This design was run with a modified .lib file in place of the original IHP SG13G2 PDK's. Gate delays, capacitances and power were changed (see the excerpt below), so these are not the results of the original IHP SG13G2. The PDK's .lef, .gds and wire RC files are unchanged.

`src/rtl/jk_pkg.sv`:
```
// Shared types and JK excitation helpers for the JK bank controller.
package jk_pkg;

  typedef enum logic [2:0] {
    IDLE   = 3'd0,
    DRIVE  = 3'd1,
    STROBE = 3'd2,
    SETTLE = 3'd3,
    CHECK  = 3'd4,
    ERROR  = 3'd5
  } jk_state_e;

  localparam logic [1:0] JK_HOLD = 2'b00;
  localparam logic [1:0] JK_SET  = 2'b10;
  localparam logic [1:0] JK_RST  = 2'b01;
  localparam logic [1:0] JK_TOG  = 2'b11;

  // Returns {J,K}; don't-care entries resolve to 0.
  function automatic logic [1:0] jk_excite(input logic cur, input logic nxt,
                                           input logic use_toggle);
    logic [1:0] r;
    if (cur == nxt)      r = JK_HOLD;
    else if (use_toggle) r = JK_TOG;
    else if (nxt)        r = JK_SET;
    else                 r = JK_RST;
    return r;
  endfunction

endpackage

```
`src/rtl/jk_excite_ctrl_if.sv`:
```
// Target handshake plus JK bank command/readback bundle.
interface jk_excite_ctrl_if #(parameter int WIDTH = 4);
  logic             tgt_valid;
  logic [WIDTH-1:0] tgt_data;
  logic             tgt_ready;
  logic [WIDTH-1:0] q_fb;
  logic [WIDTH-1:0] j;
  logic [WIDTH-1:0] k;
  logic             jk_strobe;
  logic             done;
  logic             err;
  logic             busy;

  modport master (output tgt_valid, tgt_data, q_fb,
                  input  tgt_ready, j, k, jk_strobe, done, err, busy);
  modport slave  (input  tgt_valid, tgt_data, q_fb,
                  output tgt_ready, j, k, jk_strobe, done, err, busy);
endinterface

```
`src/rtl/jk_excite_bit.sv`:
```
// Per-bit JK excitation lookup (combinational).
module jk_excite_bit
  import jk_pkg::*;
#(
  parameter int USE_TOGGLE = 0
) (
  input  logic cur,
  input  logic nxt,
  output logic j,
  output logic k
);

  always_comb {j, k} = jk_excite(cur, nxt, USE_TOGGLE != 0);

endmodule

```
`src/rtl/jk_excite_ctrl.sv`:
```
// Command side of a JK register bank: drives J/K, strobes once, verifies
// the readback, retries up to MAX_RETRY times, then latches an error.
module jk_excite_ctrl
  import jk_pkg::*;
#(
  parameter int WIDTH      = 4,
  parameter int USE_TOGGLE = 0,
  parameter int SETTLE_CYC = 2,
  parameter int MAX_RETRY  = 2
) (
  input  logic             clk,
  input  logic             clr,
  jk_excite_ctrl_if.slave  bus
);

  localparam logic [3:0] SETTLE_LAST = 4'(SETTLE_CYC - 1);
  localparam logic [2:0] RETRY_MAX   = 3'(MAX_RETRY);

  jk_state_e        state_q, state_d;
  logic [WIDTH-1:0] tgt_r_q, tgt_r_d;
  logic [2:0]       retry_q, retry_d;
  logic [3:0]       cnt_q, cnt_d;

  logic [WIDTH-1:0] j_q, j_d, k_q, k_d;
  logic             strobe_q, strobe_d;
  logic             done_q, done_d;
  logic             err_q, err_d;
  logic             busy_q, busy_d;
  logic             ready_q, ready_d;

  logic             accept;
  logic [WIDTH-1:0] exc_nxt, exc_j, exc_k;

  assign accept  = bus.tgt_valid && ready_q && (state_q == IDLE);
  // On the accept cycle the target is not latched yet, so excite from the bus.
  assign exc_nxt = accept ? bus.tgt_data : tgt_r_q;

  for (genvar g = 0; g < WIDTH; g++) begin : g_bit
    jk_excite_bit #(.USE_TOGGLE(USE_TOGGLE)) u_bit (
      .cur (bus.q_fb[g]),
      .nxt (exc_nxt[g]),
      .j   (exc_j[g]),
      .k   (exc_k[g])
    );
  end

  always_ff @(posedge clk) begin
    if (clr) begin
      state_q <= IDLE;
      tgt_r_q <= '0;
      retry_q <= '0;
      cnt_q   <= '0;
    end else begin
      state_q <= state_d;
      tgt_r_q <= tgt_r_d;
      retry_q <= retry_d;
      cnt_q   <= cnt_d;
    end
  end

  always_comb begin
    state_d = state_q;
    tgt_r_d = tgt_r_q;
    retry_d = retry_q;
    cnt_d   = cnt_q;
    case (state_q)
      IDLE: if (accept) begin
        tgt_r_d = bus.tgt_data;
        retry_d = '0;
        // Already matching: no strobe, one settle cycle against the new target.
        if (bus.q_fb == bus.tgt_data) begin
          state_d = SETTLE;
          cnt_d   = SETTLE_LAST;
        end else begin
          state_d = DRIVE;
        end
      end
      DRIVE:  state_d = STROBE;
      STROBE: begin
        state_d = SETTLE;
        cnt_d   = '0;
      end
      SETTLE: begin
        if (cnt_q == SETTLE_LAST) begin
          state_d = CHECK;
          cnt_d   = '0;
        end else begin
          cnt_d = cnt_q + 4'd1;
        end
      end
      // done_q holds the readback compare taken on entry to CHECK.
      CHECK: begin
        if (done_q) begin
          state_d = IDLE;
        end else if (retry_q < RETRY_MAX) begin
          retry_d = retry_q + 3'd1;
          state_d = DRIVE;
        end else begin
          state_d = ERROR;
        end
      end
      ERROR:   state_d = ERROR;
      default: state_d = IDLE;
    endcase
  end

  // Outputs are decoded from the next state and registered, so they line up
  // with the state they belong to and drop to 0 during clr.
  always_comb begin
    j_d      = '0;
    k_d      = '0;
    strobe_d = 1'b0;
    done_d   = 1'b0;
    err_d    = 1'b0;
    busy_d   = 1'b0;
    ready_d  = 1'b0;
    case (state_d)
      IDLE:  ready_d = 1'b1;
      DRIVE: begin
        busy_d = 1'b1;
        j_d    = exc_j;
        k_d    = exc_k;
      end
      STROBE: begin
        busy_d   = 1'b1;
        strobe_d = 1'b1;
        j_d      = j_q;
        k_d      = k_q;
      end
      SETTLE: busy_d = 1'b1;
      CHECK: begin
        busy_d = 1'b1;
        done_d = (bus.q_fb == tgt_r_d);
      end
      ERROR:   err_d = 1'b1;
      default: ready_d = 1'b0;
    endcase
  end

  always_ff @(posedge clk) begin
    if (clr) begin
      j_q      <= '0;
      k_q      <= '0;
      strobe_q <= 1'b0;
      done_q   <= 1'b0;
      err_q    <= 1'b0;
      busy_q   <= 1'b0;
      ready_q  <= 1'b0;
    end else begin
      j_q      <= j_d;
      k_q      <= k_d;
      strobe_q <= strobe_d;
      done_q   <= done_d;
      err_q    <= err_d;
      busy_q   <= busy_d;
      ready_q  <= ready_d;
    end
  end

  assign bus.tgt_ready = ready_q;
  assign bus.j         = j_q;
  assign bus.k         = k_q;
  assign bus.jk_strobe = strobe_q;
  assign bus.done      = done_q;
  assign bus.err       = err_q;
  assign bus.busy      = busy_q;

endmodule

```
`src/flat_wrapper.sv`:
```
// flat-port wrapper written by rule: the top's interface ports become plain ports
module jk_excite_ctrl_flat import jk_pkg::*;
#(
  parameter int WIDTH      = 4,
  parameter int USE_TOGGLE = 0,
  parameter int SETTLE_CYC = 2,
  parameter int MAX_RETRY  = 2
)
  (clk, clr, bus_tgt_valid, bus_tgt_data, bus_q_fb, bus_tgt_ready, bus_j, bus_k, bus_jk_strobe, bus_done, bus_err, bus_busy);
  jk_excite_ctrl_if #(.WIDTH(WIDTH)) bus_i ();
  input  logic clk;
  input  logic clr;
  input wire logic [$bits(bus_i.tgt_valid)-1:0] bus_tgt_valid;
  input wire logic [$bits(bus_i.tgt_data)-1:0] bus_tgt_data;
  input wire logic [$bits(bus_i.q_fb)-1:0] bus_q_fb;
  output wire logic [$bits(bus_i.tgt_ready)-1:0] bus_tgt_ready;
  output wire logic [$bits(bus_i.j)-1:0] bus_j;
  output wire logic [$bits(bus_i.k)-1:0] bus_k;
  output wire logic [$bits(bus_i.jk_strobe)-1:0] bus_jk_strobe;
  output wire logic [$bits(bus_i.done)-1:0] bus_done;
  output wire logic [$bits(bus_i.err)-1:0] bus_err;
  output wire logic [$bits(bus_i.busy)-1:0] bus_busy;
  assign bus_i.tgt_valid = bus_tgt_valid;
  assign bus_i.tgt_data = bus_tgt_data;
  assign bus_i.q_fb = bus_q_fb;
  assign bus_tgt_ready = bus_i.tgt_ready;
  assign bus_j = bus_i.j;
  assign bus_k = bus_i.k;
  assign bus_jk_strobe = bus_i.jk_strobe;
  assign bus_done = bus_i.done;
  assign bus_err = bus_i.err;
  assign bus_busy = bus_i.busy;
  jk_excite_ctrl #(.WIDTH(WIDTH), .USE_TOGGLE(USE_TOGGLE), .SETTLE_CYC(SETTLE_CYC), .MAX_RETRY(MAX_RETRY)) u_core (.clk(clk), .clr(clr), .bus(bus_i));
endmodule
```
`config.mk`:
```
export PLATFORM = ihp-sg13g2
export DESIGN_NAME = jk_excite_ctrl_flat
export DESIGN_NICKNAME = d
export VERILOG_FILES = /design/src/rtl/jk_pkg.sv /design/src/rtl/jk_excite_ctrl_if.sv /design/src/rtl/jk_excite_bit.sv /design/src/rtl/jk_excite_ctrl.sv /design/src/flat_wrapper.sv
export SDC_FILE = /design/constraint.sdc
export NUM_CORES = 1
export LEC_CHECK = 0
export BUFFER_PORTS_ARGS = -buffer_cell sg13g2_buf_2
export CAP_MARGIN = 10
export CORE_MARGIN = 20
export CORE_UTILIZATION = 56
export CTS_CLUSTER_SIZE = 4
export DETAILED_ROUTE_END_ITERATION = 7
export LIB_FILES = /design/modified/sg13g2_stdcell_typ_1p20V_25C.lib
export PLACE_DENSITY = 0.81
export SLEW_MARGIN = 20
export SYNTH_ARGS = -nofsm -noshare
export SYNTH_HDL_FRONTEND = slang
export SYNTH_SLANG_ARGS = --single-unit
```
`constraint.sdc`:
```
create_clock -name clk -period 0.9 [get_ports clk]
set_input_delay 0.18 -clock clk [delete_from_list [all_inputs] [get_ports clk]]
set_output_delay 0.18 -clock clk [all_outputs]
set_load 0.02 [all_outputs]
```
`ihp-sg13g2_excerpts/config.mk`:
```
# Excerpt of ihp-sg13g2/config.mk
# A value set with ?= is a default, which the design's own settings replace.
export DONT_USE_CELLS += \
sg13g2_lgcp_1 \
sg13g2_sighold \
sg13g2_slgcp_1 \
sg13g2_dfrbp_2
export CORE_MARGIN ?= 17.5
export PLACE_DENSITY ?= 0.65
export MIN_ROUTING_LAYER    ?= Metal2
export MAX_ROUTING_LAYER    ?= Metal5
```
`ihp-sg13g2_excerpts/tech.lef`:
```
# Excerpt of ihp-sg13g2/lef/sg13g2_tech.lef
LAYER Metal2
  TYPE ROUTING ;
  DIRECTION VERTICAL ;
  PITCH 0.48 ;
  WIDTH 0.20 ;
END Metal2
LAYER Metal3
  TYPE ROUTING ;
  DIRECTION HORIZONTAL ;
  PITCH 0.42 ;
  WIDTH 0.20 ;
END Metal3
LAYER Metal4
  TYPE ROUTING ;
  DIRECTION VERTICAL ;
  PITCH 0.48 ;
  WIDTH 0.20 ;
END Metal4
LAYER Metal5
  TYPE ROUTING ;
  DIRECTION HORIZONTAL ;
  PITCH 0.42 ;
  WIDTH 0.20 ;
END Metal5
# Excerpt of ihp-sg13g2/lef/sg13g2_stdcell.lef
SITE CoreSite
  CLASS CORE ;
  SIZE 0.48 BY 3.78 ;
END CoreSite
```
`ihp-sg13g2_excerpts/setRC.tcl`:
```
# Excerpt of ihp-sg13g2/setRC.tcl
# Resistance in kohm and capacitance in pF, per um of wire. Final timing uses extracted values instead.
set_layer_rc -layer Metal2 -resistance 2.53519E-03 -capacitance 1.69121E-04
set_layer_rc -layer Metal3 -resistance 1.54329E-03 -capacitance 1.82832E-04
set_layer_rc -layer Metal4 -resistance 6.31424E-04 -capacitance 1.66454E-04
set_layer_rc -layer Metal5 -resistance 6.84051E-04 -capacitance 8.57431E-05
set_wire_rc -signal -resistance 2.07259E-03 -capacitance 1.73072E-04
set_wire_rc -clock -resistance 2.48603E-03 -capacitance 1.44812E-04
```
`ihp-sg13g2_excerpts/modified/cells.lib`:
```
/* modified .lib: these are not the original PDK's values */
/* An excerpt, not the whole library; the values are the modified ones that the flow read. It holds,
   for a selection of cell families, the type with the most instances after synthesis (run 1). Some
   cells of the worst setup path after synthesis (run 1) are included. Some of that path's arcs have
   their delay table, with only the index points near the path's slews and loads. Where several
   tables fit an arc's edges, the slowest sets its delay; tables that set no delay on this path are
   left out. The other tables are samples, cut to their first index points. Other cells, attributes
   and tables are omitted. */
/* /design/modified/sg13g2_stdcell_typ_1p20V_25C.lib (modified) */
library (sg13g2_stdcell_typ_1p20V_25C) {
  delay_model : table_lookup;
  capacitive_load_unit (1,pf);
  leakage_power_unit : "1pW";
  time_unit : "1ns";
  voltage_unit : "1V";
  input_threshold_pct_fall : 50;
  input_threshold_pct_rise : 50;
  nom_voltage : 1.2;
  output_threshold_pct_fall : 50;
  output_threshold_pct_rise : 50;
  slew_lower_threshold_pct_fall : 20;
  slew_lower_threshold_pct_rise : 20;
  slew_upper_threshold_pct_fall : 80;
  slew_upper_threshold_pct_rise : 80;
  power_lut_template (POWER_7x7ds1) {
    variable_1 : input_transition_time;
    variable_2 : total_output_net_capacitance;
  }
  lu_table_template (TIMING_DELAY_7x7ds1) {
    variable_1 : input_net_transition;
    variable_2 : total_output_net_capacitance;
  }
  power_lut_template (passive_POWER_7x1ds1) {
    variable_1 : input_transition_time;
  }
  cell (sg13g2_a21oi_1) {
    area : 9.072;
    cell_leakage_power : 72.1205;
    pin (Y) {
      direction : "output";
      function : "!((A1*A2)+B1)";
      timing () {
        related_pin : "A1";
        timing_sense : negative_unate;
        timing_type : combinational;
        cell_rise (TIMING_DELAY_7x7ds1) {
          index_1 ("0.0186, 0.0966");
          index_2 ("0.001, 0.0234");
          values ( \
            "0.0258006, 0.0982867", \
            "0.0399563, 0.116139" \
          );
        }
      }
    }
    pin (A1) {
      direction : "input";
      capacitance : 0.00226044;
    }
    pin (A2) {
      direction : "input";
      capacitance : 0.00228712;
    }
    pin (B1) {
      direction : "input";
      capacitance : 0.00215872;
    }
  }
  cell (sg13g2_and2_1) {
    area : 9.072;
    cell_leakage_power : 129.353;
    pin (X) {
      direction : "output";
      function : "(A*B)";
      timing () {
        related_pin : "A";
        timing_sense : positive_unate;
        timing_type : combinational;
        cell_rise (TIMING_DELAY_7x7ds1) {
          index_1 ("0.0186, 0.0966");
          index_2 ("0.001, 0.0234, 0.039");
          values ( \
            "0.0411044, 0.0837508, 0.110847", \
            "0.0610621, 0.104312, 0.131361" \
          );
        }
      }
    }
    pin (A) {
      direction : "input";
      capacitance : 0.00177979;
    }
    pin (B) {
      direction : "input";
      capacitance : 0.00177528;
    }
  }
  cell (sg13g2_buf_1) {
    area : 7.2576;
    cell_leakage_power : 78.3251;
    pin (X) {
      direction : "output";
      function : "A";
    }
    pin (A) {
      direction : "input";
      capacitance : 0.00160701;
    }
  }
  cell (sg13g2_buf_8) {
    area : 23.5872;
    pin (X) {
      direction : "output";
      function : "A";
      timing () {
        related_pin : "A";
        timing_sense : positive_unate;
        timing_type : combinational;
        cell_fall (TIMING_DELAY_7x7ds1) {
          index_1 ("0.0186, 0.0966");
          index_2 ("0.001, 0.1872, 0.312");
          values ( \
            "0.0573671, 0.117011, 0.149515", \
            "0.0911802, 0.151925, 0.184483" \
          );
        }
      }
    }
    pin (A) {
      direction : "input";
      capacitance : 0.0060817;
    }
  }
  cell (sg13g2_dfrbpq_1) {
    area : 48.9888;
    cell_leakage_power : 541.147;
    pin (Q) {
      direction : "output";
      function : "IQ";
      timing () {
        related_pin : "CLK";
        timing_sense : non_unate;
        timing_type : rising_edge;
        cell_rise (TIMING_DELAY_7x7ds1) {
          index_1 ("0.0186, 0.0966, 0.174");
          index_2 ("0.001, 0.0234");
          values ( \
            "0.0875347, 0.124071", \
            "0.108574, 0.145433", \
            "0.122949, 0.15974" \
          );
        }
      }
    }
    pin (CLK) {
      direction : "input";
      capacitance : 0.00240962;
      internal_power () {
        rise_power (passive_POWER_7x1ds1) {
          index_1 ("0.0186, 0.0966, 0.174");
          values ( \
            "0.0162388, 0.0156709, 0.0157097" \
          );
        }
      }
    }
    pin (D) {
      direction : "input";
      capacitance : 0.00123507;
    }
    pin (RESET_B) {
      direction : "input";
      capacitance : 0.00442539;
    }
    ff (IQ,IQN) {
      clear : "RESET_B'";
      clocked_on : "CLK";
      next_state : "D";
    }
  }
  cell (sg13g2_inv_1) {
    area : 5.4432;
    cell_leakage_power : 66.7834;
    pin (Y) {
      direction : "output";
      function : "!(A)";
      timing () {
        related_pin : "A";
        timing_sense : negative_unate;
        timing_type : combinational;
        cell_rise (TIMING_DELAY_7x7ds1) {
          index_1 ("0.0186, 0.0966, 0.174");
          index_2 ("0.001, 0.0234");
          values ( \
            "0.0150122, 0.0619747", \
            "0.0290784, 0.0929867", \
            "0.0361053, 0.117552" \
          );
        }
      }
    }
    pin (A) {
      direction : "input";
      capacitance : 0.00278143;
    }
  }
  cell (sg13g2_mux2_1) {
    area : 18.144;
    cell_leakage_power : 263.583;
    pin (X) {
      direction : "output";
      function : "(!S*A0)+(S*A1)";
      timing () {
        related_pin : "S";
        timing_sense : positive_unate;
        timing_type : combinational;
        when : "(!A0 * A1)";
        cell_fall (TIMING_DELAY_7x7ds1) {
          index_1 ("0.0186, 0.0966, 0.174");
          index_2 ("0.001, 0.0234");
          values ( \
            "0.0800909, 0.128836", \
            "0.102653, 0.151567", \
            "0.118909, 0.168818" \
          );
        }
      }
    }
    pin (A0) {
      direction : "input";
      capacitance : 0.00228005;
    }
    pin (A1) {
      direction : "input";
      capacitance : 0.00236538;
    }
    pin (S) {
      direction : "input";
      capacitance : 0.00414125;
    }
  }
  cell (sg13g2_nand2_1) {
    area : 7.2576;
    cell_leakage_power : 58.4968;
    pin (Y) {
      direction : "output";
      function : "!(A*B)";
      internal_power () {
        related_pin : "B";
        rise_power (POWER_7x7ds1) {
          index_1 ("0.0186, 0.0966");
          index_2 ("0.001, 0.0234, 0.039");
          values ( \
            "0.00153452, 0.00165058, 0.00163117", \
            "0.00141451, 0.0015435, 0.00154758" \
          );
        }
      }
    }
    pin (A) {
      direction : "input";
      capacitance : 0.00204901;
    }
    pin (B) {
      direction : "input";
      capacitance : 0.00211447;
    }
  }
  cell (sg13g2_nand3b_1) {
    area : 12.7008;
    pin (Y) {
      direction : "output";
      function : "!(!A_N*B*C)";
      timing () {
        related_pin : "B";
        timing_sense : negative_unate;
        timing_type : combinational;
        cell_fall (TIMING_DELAY_7x7ds1) {
          index_1 ("0.0186, 0.0966");
          index_2 ("0.001, 0.0234");
          values ( \
            "0.0449852, 0.153936", \
            "0.0648223, 0.180751" \
          );
        }
      }
    }
    pin (A_N) {
      direction : "input";
      capacitance : 0.00157802;
    }
    pin (B) {
      direction : "input";
      capacitance : 0.00211089;
    }
    pin (C) {
      direction : "input";
      capacitance : 0.00212279;
    }
  }
  cell (sg13g2_nor2_1) {
    area : 7.2576;
    cell_leakage_power : 72.9727;
    pin (Y) {
      direction : "output";
      function : "!(A+B)";
      timing () {
        related_pin : "A";
        timing_sense : negative_unate;
        timing_type : combinational;
        cell_rise (TIMING_DELAY_7x7ds1) {
          index_1 ("0.0186, 0.0966");
          index_2 ("0.001, 0.0234");
          values ( \
            "0.0234908, 0.0968335", \
            "0.0367419, 0.114262" \
          );
        }
      }
    }
    pin (A) {
      direction : "input";
      capacitance : 0.00234132;
    }
    pin (B) {
      direction : "input";
      capacitance : 0.00224768;
    }
  }
  cell (sg13g2_o21ai_1) {
    area : 9.072;
    cell_leakage_power : 65.8528;
    pin (Y) {
      direction : "output";
      function : "!((A1+A2)*B1)";
      timing () {
        related_pin : "A2";
        timing_sense : negative_unate;
        timing_type : combinational;
        cell_rise (TIMING_DELAY_7x7ds1) {
          index_1 ("0.0186, 0.0966");
          index_2 ("0.001, 0.0234");
          values ( \
            "0.0608232, 0.225019", \
            "0.0914133, 0.262072" \
          );
        }
      }
      internal_power () {
        related_pin : "B1";
        rise_power (POWER_7x7ds1) {
          index_1 ("0.0186, 0.0966");
          index_2 ("0.001, 0.0234");
          values ( \
            "0.00229577, 0.00299195", \
            "0.00208786, 0.002672" \
          );
        }
      }
    }
    pin (A1) {
      direction : "input";
      capacitance : 0.00293325;
    }
    pin (A2) {
      direction : "input";
      capacitance : 0.00290632;
    }
    pin (B1) {
      direction : "input";
      capacitance : 0.00279238;
    }
  }
  cell (sg13g2_or2_1) {
    area : 9.072;
    cell_leakage_power : 95.3628;
    pin (X) {
      direction : "output";
      function : "(A+B)";
      timing () {
        related_pin : "B";
        timing_sense : positive_unate;
        timing_type : combinational;
        cell_fall (TIMING_DELAY_7x7ds1) {
          index_1 ("0.0186, 0.0966");
          index_2 ("0.001, 0.0234, 0.039");
          values ( \
            "0.0808553, 0.141747, 0.175452", \
            "0.110898, 0.172604, 0.206614" \
          );
        }
      }
    }
    pin (A) {
      direction : "input";
      capacitance : 0.00175281;
    }
    pin (B) {
      direction : "input";
      capacitance : 0.00163096;
    }
  }
  cell (sg13g2_tiehi) {
    area : 7.2576;
    cell_leakage_power : 56.9048;
    pin (L_HI) {
      direction : "output";
      function : "1";
    }
  }
  cell (sg13g2_xor2_1) {
    area : 14.5152;
    cell_leakage_power : 107.194;
    pin (X) {
      direction : "output";
      function : "(A^B)";
      timing () {
        related_pin : "A";
        timing_sense : non_unate;
        timing_type : combinational;
        cell_rise (TIMING_DELAY_7x7ds1) {
          index_1 ("0.0186, 0.0966, 0.174");
          index_2 ("0.001, 0.0234, 0.039");
          values ( \
            "0.0528536, 0.1716, 0.25293", \
            "0.0786056, 0.20139, 0.282984", \
            "0.094365, 0.226467, 0.308744" \
          );
        }
      }
    }
    pin (A) {
      direction : "input";
      capacitance : 0.00453876;
    }
    pin (B) {
      direction : "input";
      capacitance : 0.00405713;
    }
  }
}
```
The following results are with the modified .lib, not the original.
# Yosys cells after proc, flatten, opt, wreduce, memory -nomap -nowiden
# Cells that the tools add are included.
# classes
n_addsub	2
order_cmp	1
n_eq_ne	21
mux	30
bitwise_logic	1
reduce_logical	10
# op_table
op	count
2-to-1 mux 3 bit	7
2-to-1 mux 4 bit	5
2-to-1 mux 2 bit	9
case mux 3 bit (6 select lines)	1
case mux 4 bit (2 select lines)	2
== test 3 x 2 -> 1 bit (second input constant)	4
== test 3 bit (second input constant)	4
case mux 4 bit (3 select lines)	1
== test 4 bit	2
== test 3 x 1 -> 1 bit (second input constant)	2
zero test 3 bit	2
case mux 3 bit (2 select lines)	1
adder 4 x 1 -> 4 bit (second input constant)	1
== test 1 bit	4
== test 4 x 1 -> 1 bit (second input constant)	1
2-to-1 mux 1 bit	4
!= test 2 x 1 -> 1 bit (second input constant)	2
!= test 2 bit (second input constant)	2
AND reduction 4 bit	1
OR reduction 4 bit	1
adder 3 x 1 -> 3 bit (second input constant)	1
< comparator 3 x 2 -> 1 bit (second input constant)	1
AND reduction 3 bit	1
nonzero test 3 bit	1
other kinds (4)	5
# totals
ff_bits	27
output_inout_bits	13
elab_cells	76

# Logic depth before layout (Yosys ltp)
# Gate-level depths: netlist (run 1).
# logic_depth
depth_word	7
depth_mapped	7
ltp_nobuf	5

# By module
# From an unflattened synthesis (run 1), not the netlist that was laid out.
# unflattened
cells_unflattened	161
area_unflattened_um2	2661.6
# by_module_without_submodules
module	n_inst	cells_per_inst	area_per_inst_um2	seq_area_each_um2
jk_excite_ctrl	1	153	2589.0	1322.7
jk_excite_bit	4	2	18.1	0.0

# Worst setup path after synthesis (run 1)
# OpenSTA, ideal clock, no wires.
# synth_path
path_type	in2reg
start	in bus_tgt_valid
end	reg u_core.k_q[3] (netlist: u_core.bus.k[3])
setup_ns	0.071
arrival_time_ns	0.701
path_slack_ns	0.128
path_stages	6
path_buffers	1
path_cell_list	nand3b_1 > or2_1 > buf_8 > mux2_1 > or2_1 > o21ai_1
# synth_via
elab_chain_len	6
# synth_rtl
item	line	text
start, declared	flat_wrapper.sv:13	input wire logic [$bits(bus_i.tgt_valid)-1:0] bus_tgt_valid;
logical AND 1 bit * (2 in series)	jk_excite_ctrl.sv:34	assign accept = bus.tgt_valid && ready_q && (state_q == IDLE);
2-to-1 mux 3 bit or 2-to-1 mux 4 bit (tied branches)	jk_excite_ctrl.sv:67, jk_excite_ctrl.sv:36	
case mux 3 bit (6 select lines) (tied with other cells)	jk_excite_ctrl.sv:66	case (state_q)
== test 3 x 2 -> 1 bit (tied with other cells)	jk_excite_ctrl.sv:117	case (state_d)
case mux 4 bit (2 select lines)	jk_excite_ctrl.sv:117	
end signal, assigned	jk_excite_ctrl.sv:151	k_q <= k_d;
end, declared	jk_excite_ctrl.sv:24	logic [WIDTH-1:0] j_q, j_d, k_q, k_d;
# Every way passes the cells marked *; elsewhere a longest branch is shown, timed or not.
# A chain may end at the register's enable or synchronous reset.

# Worst setup path in the final report (run 1)
# layout_path
start	reg u_core.state_q[1]
end	reg u_core.k_q[0] (netlist: u_core.bus.k[0])
# layout_via
elab_chain_len	6
# layout_rtl
item	line	text
start, declared	jk_excite_ctrl.sv:19	jk_state_e state_q, state_d;
start signal, assigned	jk_excite_ctrl.sv:54	state_q <= state_d;
zero test 3 bit	jk_excite_ctrl.sv:34, jk_excite_ctrl.sv:66	
logical AND 1 bit	jk_excite_ctrl.sv:34	
2-to-1 mux 3 bit or 2-to-1 mux 4 bit (tied branches)	jk_excite_ctrl.sv:67, jk_excite_ctrl.sv:36	
case mux 3 bit (6 select lines) (tied with other cells)	jk_excite_ctrl.sv:66	
== test 3 x 2 -> 1 bit (tied with other cells)	jk_excite_ctrl.sv:117	
case mux 4 bit (2 select lines)	jk_excite_ctrl.sv:117	
# Several ways; a longest one is shown, not always the timed one.

# Use of the excerpt's cells after synthesis (run 1)
# synth_cell_usage
cell	count	total_area_um2
dfrbpq_1	27	1322.7
nand2_1	17	123.4
o21ai_1	16	145.2
nor2_1	15	108.9
a21oi_1	10	90.7
inv_1	10	54.4
and2_1	7	63.5
mux2_1	5	90.7
or2_1	4	36.3
buf_1	3	21.8
buf_8	2	47.2
xor2_1	2	29.0
nand3b_1	1	12.7
tiehi	1	7.3
other types (14)	40	422.7
total	160	2576.4

# Worst setup path after synthesis (run 1), arc by arc
# OpenSTA, ideal clock, no wires.
# synth_launch
path_type	in2reg
input_arrival_ns	0.1800
# synth_path_arcs
cell	arc	edges	in_slew_ns	fanout	output_load_pF	cell_delay_ns
nand3b_1	B->Y	rise->fall	0.0000	4	0.0084	0.0758
or2_1	B->X	fall->fall	0.0779	1	0.0060	0.1174
buf_8	A->X	fall->fall	0.0353	10	0.0306	0.0741
mux2_1	S->X	fall->fall	0.0250	3	0.0054	0.0914
or2_1	B->X	fall->fall	0.0309	2	0.0045	0.0950
o21ai_1	A2->Y	fall->rise	0.0304	1	0.0012	0.0671
# synth_capture
arrival_time_ns	0.7009
t_required_ns	0.8287
path_slack_ns	0.1278

The following results are with the modified .lib, not the original.
==> flow_metrics.tcl, run 1 <==
set metrics [dict create \
    core_sq_um 4318 \
    dp_hpwl_microns 3622 \
    ir_drop_v 0.006666 \
    h-tree-depth 2 \
    cts_resized 0 \
    cellPowerDensity_nw_per_um2 1089 \
    worst-r2r-setup-slack_ps 80 \
    yosysWarnings 1 \
    gr-total-overflow 0 \
    crit_start "u_core.state_q[1]" \
    layout.nets 230 \
    hold_violations 0 \
    sequentialPowerShare_pct 76.5 \
    drv_fanout 0 \
    ys_ff_latch 27 \
    cts_buffers 5 \
    syn_inst 160 \
    cts_hold_buffers 0 \
    critPathRequiredTime_ps 1000 \
    rsz0062_at_grt "false" \
    antenna_cells 0 \
    root_buffer "buf_2" \
    drc 0 \
    r2r_end "u_core.bus.k[0]" \
    worstRegToRegCells 6 \
    fillers 221 \
    combPwrFrac_pct 10.4 \
    seq_area_frac_synth_pct 51.34 \
    p_switching_uw 415.4 \
    ioPinCount 24 \
    synth_area_sq_um 2576 \
    dieHeight_microns 107.8 \
    avgViaCountPerCell 5.647 \
    worstPathArrival_ps 920 \
    setup_viol 0 \
    routabilityCongestion 0.4880 \
    post_drt_wl_per_cell_microns 20.28 \
    io_buffers 23 \
    whs_ps 104.2 \
    n_tap_cell 0 \
    fp.dieW_microns 107.8 \
    final_core_util_pct 70.00 \
    p_clk_share_pct 13.1 \
    swShare_pct 12.62 \
    first_global_vias 1193 \
    synth.distinct_cells 28 \
    slew_viol_final 0 \
    postCtsSetupRepairBufs 0 \
    dr.pass1.iters 4 \
    clkSinkCount 27 \
    seq_area_sq_um 1323 \
    tritoncts "built" \
    crit_type "flip-flop to flip-flop" \
    multi_input_area_sq_um 1114 \
    critPathCaptureType "flip-flop" \
    antenna_found_initial 0 \
    synthFlopType "dfrbpq_1" \
    fin_crit_sh_pct 91.15 \
    start_kind "flip-flop" \
    synthToLayoutAreaGrowth_pct 17.32 \
    insertion_delay_ps 180 \
    dr.first_iter.drc_count 97 \
    grt_pass1_wl_microns 6940 \
    die-area_sq_um 11630 \
    status "finished, final reports clean" \
    r2r-start "u_core.state_q[1]" \
    drive_above_1_share_pct 14.22 \
    max-clock-path-buffers 2 \
    hold_class "primary input to flip-flop" \
    power_report.internal_total_mw 2.877 \
    avgSynthCellArea_sq_um 16.10 \
    min_period_ps 820.4 \
    endpoint "u_core.bus.k[0]" \
    skew_ps 11.14 \
    relSlewSlack_pct 94.81 \
    routed_wl_microns 4421 \
    dr_total_vias 1231 \
    p_leak_nw 86.74 \
    maxCapViolCount 0 \
    gr-usage-all-layers_pct 5.544 \
    initial_core_util_pct 59.66 \
    grt_start_max_net_pins 9 \
    max_freq_ghz 1.219 \
    clk_pin_slew_ps 70 \
    path_max_fanout 7 \
    worst_slew_pin_slew_ps 130.2 \
    num_rows 17 \
    postRouteAntennaNets 0 \
]
==> power by group through the flow <==
stage                     logic (mW)  registers (mW)  clock network [mW]
after detailed placement       0.336            2.56                   0
after global placement         0.328            2.56                   0
final                          0.342            2.52               0.430
after floorplan                0.219            2.58                   0
after global routing           0.378            2.52               0.477
after CTS                      0.336            2.52               0.443
==> metal layers <==
layer   global-route usage [%]  vias up  wire, microns  part of all wire [%]
Metal1                       -      651              -                     -
Metal2                   14.05      526           2266                    51
Metal3                   8.776       52           1986                    45
Metal4                       0        2            161                   3.6
Metal5                       0        -              5                  0.11
==> worst max-delay path: stages (launching register included) <==
cell and delay [ps]:
dfrbpq_1 130, or2_1 140, or2_1 120, buf_1 80, mux2_1 100, or2_1 100
o21ai_1 80
==> synthesized netlist by cell type, types with 2 or more instances <==
master	instances	area [sq um]
nand2_1	17	123.4
and3_1	3	38.10
nor3_1	3	27.22
nor2b_1	6	54.43
nand3_1	3	27.22
inv_1	10	54.43
buf_1	3	21.77
or2_1	4	36.29
nand4_1	2	21.77
o21ai_1	16	145.2
a21oi_1	10	90.72
dfrbpq_1	27	1323
a221oi_1	2	29.03
nand2b_1	10	90.72
buf_8	2	47.17
and2_1	7	63.50
nor4_1	5	54.43
nor2_1	15	108.9
xor2_1	2	29.03
mux2_1	5	90.72
==> cell type report <==
| type | instances | share of cell area, % |
|---|---|---|
| clock buffers | 6 | 1.981 |
| flip-flops and latches | 27 | 43.76 |
| multi-input cells | 116 | 36.85 |
| tie cells | 27 | 6.483 |
| inverters | 10 | 1.801 |
| repair buffers | 32 | 9.124 |
==> sequential cells by signal (all words and copies together) (netlist names) <==
name	cells
u_core.bus.tgt_ready	1
u_core.bus.err	1
u_core.state_q	3
u_core.bus.done	1
u_core.cnt_q	4
u_core.retry_q	3
u_core.bus.j	4
u_core.bus.k	4
u_core.tgt_r_q	4
u_core.bus.busy	1
u_core.bus.jk_strobe	1
==> cells in the final DEF, fill, tap and decap left out, types with 2 or more instances in the layout <==
master | netlist | final
a21oi_1 | 10 | 10
a221oi_1 | 2 | 2
and2_1 | 7 | 7
and3_1 | 3 | 3
buf_1 | 3 | 8
buf_2 | 0 | 29
dfrbpq_1 | 27 | 27
inv_1 | 10 | 10
mux2_1 | 5 | 5
nand2_1 | 17 | 17
nand2b_1 | 10 | 9
nand3_1 | 3 | 3
nand4_1 | 2 | 2
nor2_1 | 15 | 15
nor2b_1 | 6 | 6
nor3_1 | 3 | 3
nor4_1 | 5 | 5
o21ai_1 | 16 | 16
or2_1 | 4 | 4
tiehi | 1 | 27
xor2_1 | 2 | 2
==> per-stage QoR <==
stage               power, mW  TNS, ps  instance area (sq um)  setup WS [ps]  instances
CTS                     3.296        0                   3017          48.82        218
floorplan               2.798        0                   2765          127.8        186
detailed placement      2.900   -9.638                   2957         -9.638        212
global placement        2.891        0                   2957          29.47        212
finish                  3.292        0                   3023          79.63        218
global route            3.373        0                   3023          22.44        218
==> worst min path at each step <==
stage / from / cells past startpoint / slack [ps] / to
after floorplan: u_core.retry_q[1] / 2 / 140 / u_core.retry_q[1]
after global placement: u_core.retry_q[1] / 2 / 140 / u_core.retry_q[1]
after detailed placement: u_core.retry_q[1] / 2 / 150 / u_core.retry_q[1]
after CTS: clr / 2 / 100 / u_core.tgt_r_q[2]
after global routing: clr / 2 / 90 / u_core.tgt_r_q[2]
final: clr / 2 / 100 / u_core.tgt_r_q[2]
==> kinds of logic (layout without fill, tap and decap cells) <==
kind of cell           count (synthesis)  count (layout)  share of synthesized area (%)
AND/OR/NAND/NOR                       79              79                          27.18
AO/OA/AOI/OAI                         30              30                          11.20
flip-flops                            27              27                          51.34
buffers and inverters                 16              48                          5.352
multiplexers                           5               5                          3.521
XOR/XNOR                               2               2                          1.127
other                                  1              27                         0.2817
Power figures use the tool's default switching activity.
==> run 2, diff against run 1 <==
--- a/config.mk
+++ b/config.mk
@@ -5,12 +5,14 @@
 export SDC_FILE = /design/constraint.sdc
 export NUM_CORES = 1
 export LEC_CHECK = 0
+export ABC_AREA = 1
 export BUFFER_PORTS_ARGS = -buffer_cell sg13g2_buf_2
 export CAP_MARGIN = 10
 export CORE_MARGIN = 20
-export CORE_UTILIZATION = 56
+export CORE_UTILIZATION = 57
 export CTS_CLUSTER_SIZE = 4
 export DETAILED_ROUTE_END_ITERATION = 7
+export HOLD_SLACK_MARGIN = 0.03
 export LIB_FILES = /design/modified/sg13g2_stdcell_typ_1p20V_25C.lib
 export PLACE_DENSITY = 0.81
 export SLEW_MARGIN = 20
The following results are with the modified .lib, not the original.
==> flow_metrics.tcl, run 2 <==
set metrics [dict create \
    layout.nets 262 \
    setup_viol 0 \
    drv_fanout 0 \
    clk_pin_slew_ps 60 \
    setup_ws_ps 195.6 \
    synth_common_cells "nor2_1, dfrbpq_1, inv_1" \
    synth_top_cell_by_area "dfrbpq_1" \
    critPathRequiredTime_ps 1010 \
    insertion_delay_ps 170 \
    final_common_cell "nor2_1" \
    max_freq_ghz 1.420 \
    antenna_cells 0 \
    crit_type "flip-flop to flip-flop" \
    hold_class "primary input to flip-flop" \
    routed_wl_microns 4222 \
    cts_resized 0 \
    slew_viol_final 0 \
    place_ws_ps 124.5 \
    rsz0062_at_grt "false" \
    syn_inst 193 \
    path_max_fanout 8 \
    start_kind "flip-flop" \
    yosysTopAreaCellShare_pct 48.67 \
    hold_violations 0 \
    combPwrFrac_pct 12.4 \
    antenna_found_initial 0 \
    synthFlopType "dfrbpq_1" \
    fp.dieW_microns 109.1 \
    gr-total-overflow 0 \
    whs_ps 124.8 \
    avgViaCountPerCell 5.040 \
    dr.first_iter.drc_count 56 \
    seq_area_frac_synth_pct 48.67 \
    n_tap_cell 0 \
    dr_total_vias 1260 \
    maxCapViolCount 0 \
    postRouteAntennaNets 0 \
    postCtsSetupRepairBufs 0 \
    timing.setup.tns_ps 0 \
    worst_slew_pin_slew_ps 122.0 \
    skew_ps 4.318 \
    fillers 220 \
    ioPinCount 24 \
    core_sq_um 4411 \
    grt_start_max_net_pins 9 \
    io_buffers 23 \
    cts_hold_buffers 0 \
    cellPowerDensity_nw_per_um2 1074 \
    ir_drop_v 0.006357 \
    p_clk_share_pct 12.4 \
    root_buffer "buf_2" \
    worstPathArrival_ps 820 \
    dr.pass1.iters 4 \
    first_global_vias 1278 \
    drive_above_1_share_pct 21.20 \
    highest_layer "Metal4" \
    gr-usage-all-layers_pct 5.374 \
    avgSynthCellArea_sq_um 14.08 \
    cts_buffers 5 \
    initial_core_util_pct 61.62 \
    status "finished, final reports clean" \
    grt_pass1_wl_microns 7272 \
    tritoncts "built" \
    wl_metal3_microns 1667 \
    yosysWarnings 1 \
    die-area_sq_um 11890 \
    h-tree-depth 2 \
    routabilityCongestion 0.4949 \
    post_drt_wl_per_cell_microns 16.89 \
    synth.distinct_cells 22 \
    min_period_ps 704.4 \
    wl_metal4_microns 115 \
    p_leak_nw 86.06 \
    mostFrequentLayoutCells "nor2_1, buf_2, dfrbpq_1, tiehi, inv_1" \
    seq_area_sq_um 1323 \
    dieHeight_microns 109.1 \
    sequentialPowerShare_pct 75.2 \
    drc 0 \
    synthTopCellsByArea "dfrbpq_1, nor2_1, nor3_1, nand2_1, nor2b_1" \
    final_core_util_pct 71.90 \
    num_rows 17 \
    max-clock-path-buffers 2 \
    ys_ff_latch 27 \
    synth_area_sq_um 2718 \
    yosysMostFrequentCell "nor2_1" \
    clkSinkCount 27 \
    power_report.internal_total_mw 2.920 \
    swShare_pct 14.29 \
    fin_crit_sh_pct 78.27 \
    relSlewSlack_pct 95.13 \
    drt-metal2-wl_microns 2440 \
    critPathCaptureType "flip-flop" \
    dp_hpwl_microns 3535 \
    synthToLayoutAreaGrowth_pct 16.69 \
    p_switching_uw 486.9 \
    multi_input_area_sq_um 1190 \
]
[run 2: changes by cell type in the layout (fill, tap and decap cells not counted), moves of 7 or more]
cell,before,now
nor2_1,15,37
nor3_1,3,23
o21ai_1,16,0
inv_1,10,25
nor2b_1,6,16
nor2_2,0,9
nand2b_1,9,1
and2_1,7,0
[run 2: cell type report]
class / instances / share of cell area, %
multi-input cells: 134 / 37.53
clock buffers: 6 / 1.888
repair buffers: 28 / 7.723
flip-flops and latches: 27 / 41.70
inverters: 28 / 4.977
tie cells: 27 / 6.178
[run 2: through the flow]
stage | area, sq um | std cells | total power [mW]
after floorplan | 2907 | 219 | 2.891
after global placement | 3112 | 244 | 3.010
after detailed placement | 3112 | 244 | 3.027
after CTS | 3172 | 250 | 3.419
after global routing | 3172 | 250 | 3.515
final | 3172 | 250 | 3.407
[run 2: kinds of logic (layout without fill, tap and decap cells)]
kind of cell           count (synthesis)  in the layout  synth area share (%)
AOI/OAI and AO/OA                     11             11                 4.138
buffers and inverters                 31             62                 7.276
and+or+nand+nor                      123            123                 39.65
DFF                                   27             27                 48.67
other                                  1             27                0.2670
[run 2: routing by layer]
metal   track usage [%]  up-vias
Metal1                -      709
Metal2            14.56      521
Metal3            7.823       30
Metal4                0        0
Metal5                0        -
[run 2: final timing paths]
check / endpoint / cells after the start / slack (ps) / startpoint
setup / recovery: u_core.bus.k[0] / 11 / 200 / u_core.state_q[1]
hold / removal: u_core.cnt_q[2] / 2 / 120 / clr
setup reg to reg: u_core.bus.k[0] / 11 / 200 / u_core.state_q[1]
hold reg to reg: u_core.cnt_q[3] / 1 / 160 / u_core.cnt_q[3]
[run 2: worst max-delay path: stages (launching register included)]
cell and delay [ps]:
dfrbpq_1 120, nor2_2 40, nand2_2 70, nor2_2 80, nand2_2 50, nor2b_2 30
nor2_2 20, nand2_2 20, buf_1 120, nor3_1 30, nor2b_1 40, inv_1 20
[run 2: power by group through the flow]
stage | Clock (mW) | Combinational [mW] | Sequential (mW)
finish | 0.423 | 0.422 | 2.56
floorplan | 0 | 0.265 | 2.63
global route | 0.473 | 0.481 | 2.56
CTS | 0.437 | 0.422 | 2.56
global placement | 0 | 0.406 | 2.60
detailed placement | 0 | 0.420 | 2.61
==> run 3, diff against run 2 <==
==> constraint.sdc (replaced) <==
create_clock -name clk -period 0.8 [get_ports clk]
set_input_delay 0.16 -clock clk [delete_from_list [all_inputs] [get_ports clk]]
set_output_delay 0.16 -clock clk [all_outputs]
set_load 0.02 [all_outputs]
The following results are with the modified .lib, not the original.
==> flow_metrics.tcl, run 3 (synthesized netlist as in run 2, its figures left out) <==
set metrics [dict create \
    gr-usage-all-layers_pct 5.710 \
    dr.pass1.iters 4 \
    worst_slew_pin_slew_ps 139.1 \
    routed_wl_microns 4600 \
    dp_hpwl_microns 3701 \
    cpMaxStageDelayCell "dfrbpq_1" \
    dr.first_iter.drc_count 68 \
    skew_ps 1.960 \
    setup_viol 0 \
    critPathRequiredTime_ps 910 \
    clkSinkCount 27 \
    slowest_delay_ps 130 \
    postCtsSetupRepairBufs 0 \
    grtUsagemetal2_pct 16.45 \
    antenna_found_initial 0 \
    num_rows 17 \
    critPathCaptureType "flip-flop" \
    gr-usage-metal4_pct 0 \
    crit_type "flip-flop to flip-flop" \
    timing.critical_path.buf_inv 2 \
    cts_hold_buffers 0 \
    hold_violations 0 \
    first_global_vias 1239 \
    post_drt_wl_per_cell_microns 18.40 \
    fin_crit_sh_pct 88.80 \
    start_kind "flip-flop" \
    ir_drop_v 0.008275 \
    slew_viol_final 0 \
    final_common_cell "nor2_1" \
    fp.dieW_microns 109.1 \
    cts_resized 0 \
    h-tree-depth 2 \
    postRouteAntennaNets 0 \
    grt-busiest-layer "Metal2" \
    drive_above_1_share_pct 21.20 \
    routabilityCongestion 0.4942 \
    root_buffer "buf_2" \
    dieHeight_microns 109.1 \
    grt_pass1_wl_microns 7567 \
    fillers 223 \
    final_core_util_pct 71.90 \
    tritoncts "built" \
    timing.setup.tns_ps 0 \
    mostFrequentLayoutCells "nor2_1, buf_2, dfrbpq_1, tiehi, inv_1" \
    antenna_cells 0 \
    cts_buffers 5 \
    relSlewSlack_pct 94.45 \
    avgViaCountPerCell 5.052 \
    use_metal3_pct 7.585 \
    ioPinCount 24 \
    drc 0 \
    layout.nets 262 \
    max-clock-path-buffers 2 \
    status "finished, final reports clean" \
    grt_start_max_net_pins 9 \
    cpLargestDelayFamily "simple AND/OR/NAND/NOR gates" \
    cellPowerDensity_nw_per_um2 1217 \
    clk_pin_slew_ps 70 \
    p_leak_nw 84.89 \
    gr-total-overflow 0 \
    min_period_ps 710.4 \
    initial_core_util_pct 61.62 \
    path_cells "nor2_2 > nand2_2 > nor2_2 > nand2b_1 > nor2_2 > buf_1 > nor3_1 > nor2b_1 > inv_1" \
    maxCapViolCount 0 \
    core_sq_um 4411 \
    hold_class "primary input to flip-flop" \
    worstPathArrival_ps 820 \
    cpMostUsedCell "nor2_2" \
    insertion_delay_ps 170 \
    synthToLayoutAreaGrowth_pct 16.69 \
    n_tap_cell 0 \
    io_buffers 23 \
    die-area_sq_um 11890 \
    rsz0062_at_grt "false" \
    drv_fanout 0 \
    path_max_fanout 8 \
    max_freq_ghz 1.408 \
    dr_total_vias 1263 \
]
[run 3: cell counts in the layout (fill, tap and decap cells not counted)]
No cell type changed its count.
[run 3: power breakdown]
| group | internal (mW) | switching [mW] |
|---|---|---|
| Clock | 0.237 | 0.258 |
| Combinational | 0.193 | 0.292 |
| Sequential | 2.85 | 0.0270 |
| Total | 3.28 | 0.577 |
[run 3: through the flow]
step	cells	worst slack (ps)	hold slack (ps)	cell area, sq um	total power [mW]
after floorplan	219	262.3	136.5	2907	3.252
after global placement	244	103.4	144.6	3112	3.386
after detailed placement	244	63.98	150.4	3112	3.413
after CTS	250	88.65	92.30	3172	3.867
after global routing	250	25.76	77.38	3172	3.971
final	250	89.60	103.1	3172	3.859
[run 3: worst reg2reg max path: cells and delay by family (launching register included)]
family,cells,stage delay (ps)
and+or+nand+nor,7,400
DFF,1,130
buffers and inverters,2,120
[run 3: final cells by class]
type	instances	area [sq um]	share of cell area [%]
multi-input combinational	134	1190	37.53
timing repair buffer	28	244.9	7.723
clock buffer	6	59.88	1.888
sequential	27	1323	41.70
tie	27	196.0	6.178
inverter	28	157.9	4.977
[run 3: path summary, 6_finish.rpt]
path / start / slack (ps) / cells after the start / end
setup / recovery: u_core.state_q[0] / 90 / 9 / u_core.bus.k[2]
hold / removal: clr / 100 / 2 / u_core.state_q[0]
setup reg to reg: u_core.state_q[0] / 90 / 9 / u_core.bus.k[2]
hold reg to reg: u_core.retry_q[2] / 160 / 1 / u_core.retry_q[2]
[run 3: routing by layer]
layer,share of wire (%),vias up,wire [microns]
Metal1,-,709,-
Metal2,59,526,2692
Metal3,38,28,1728
Metal4,3.9,0,178
Metal5,0,-,0
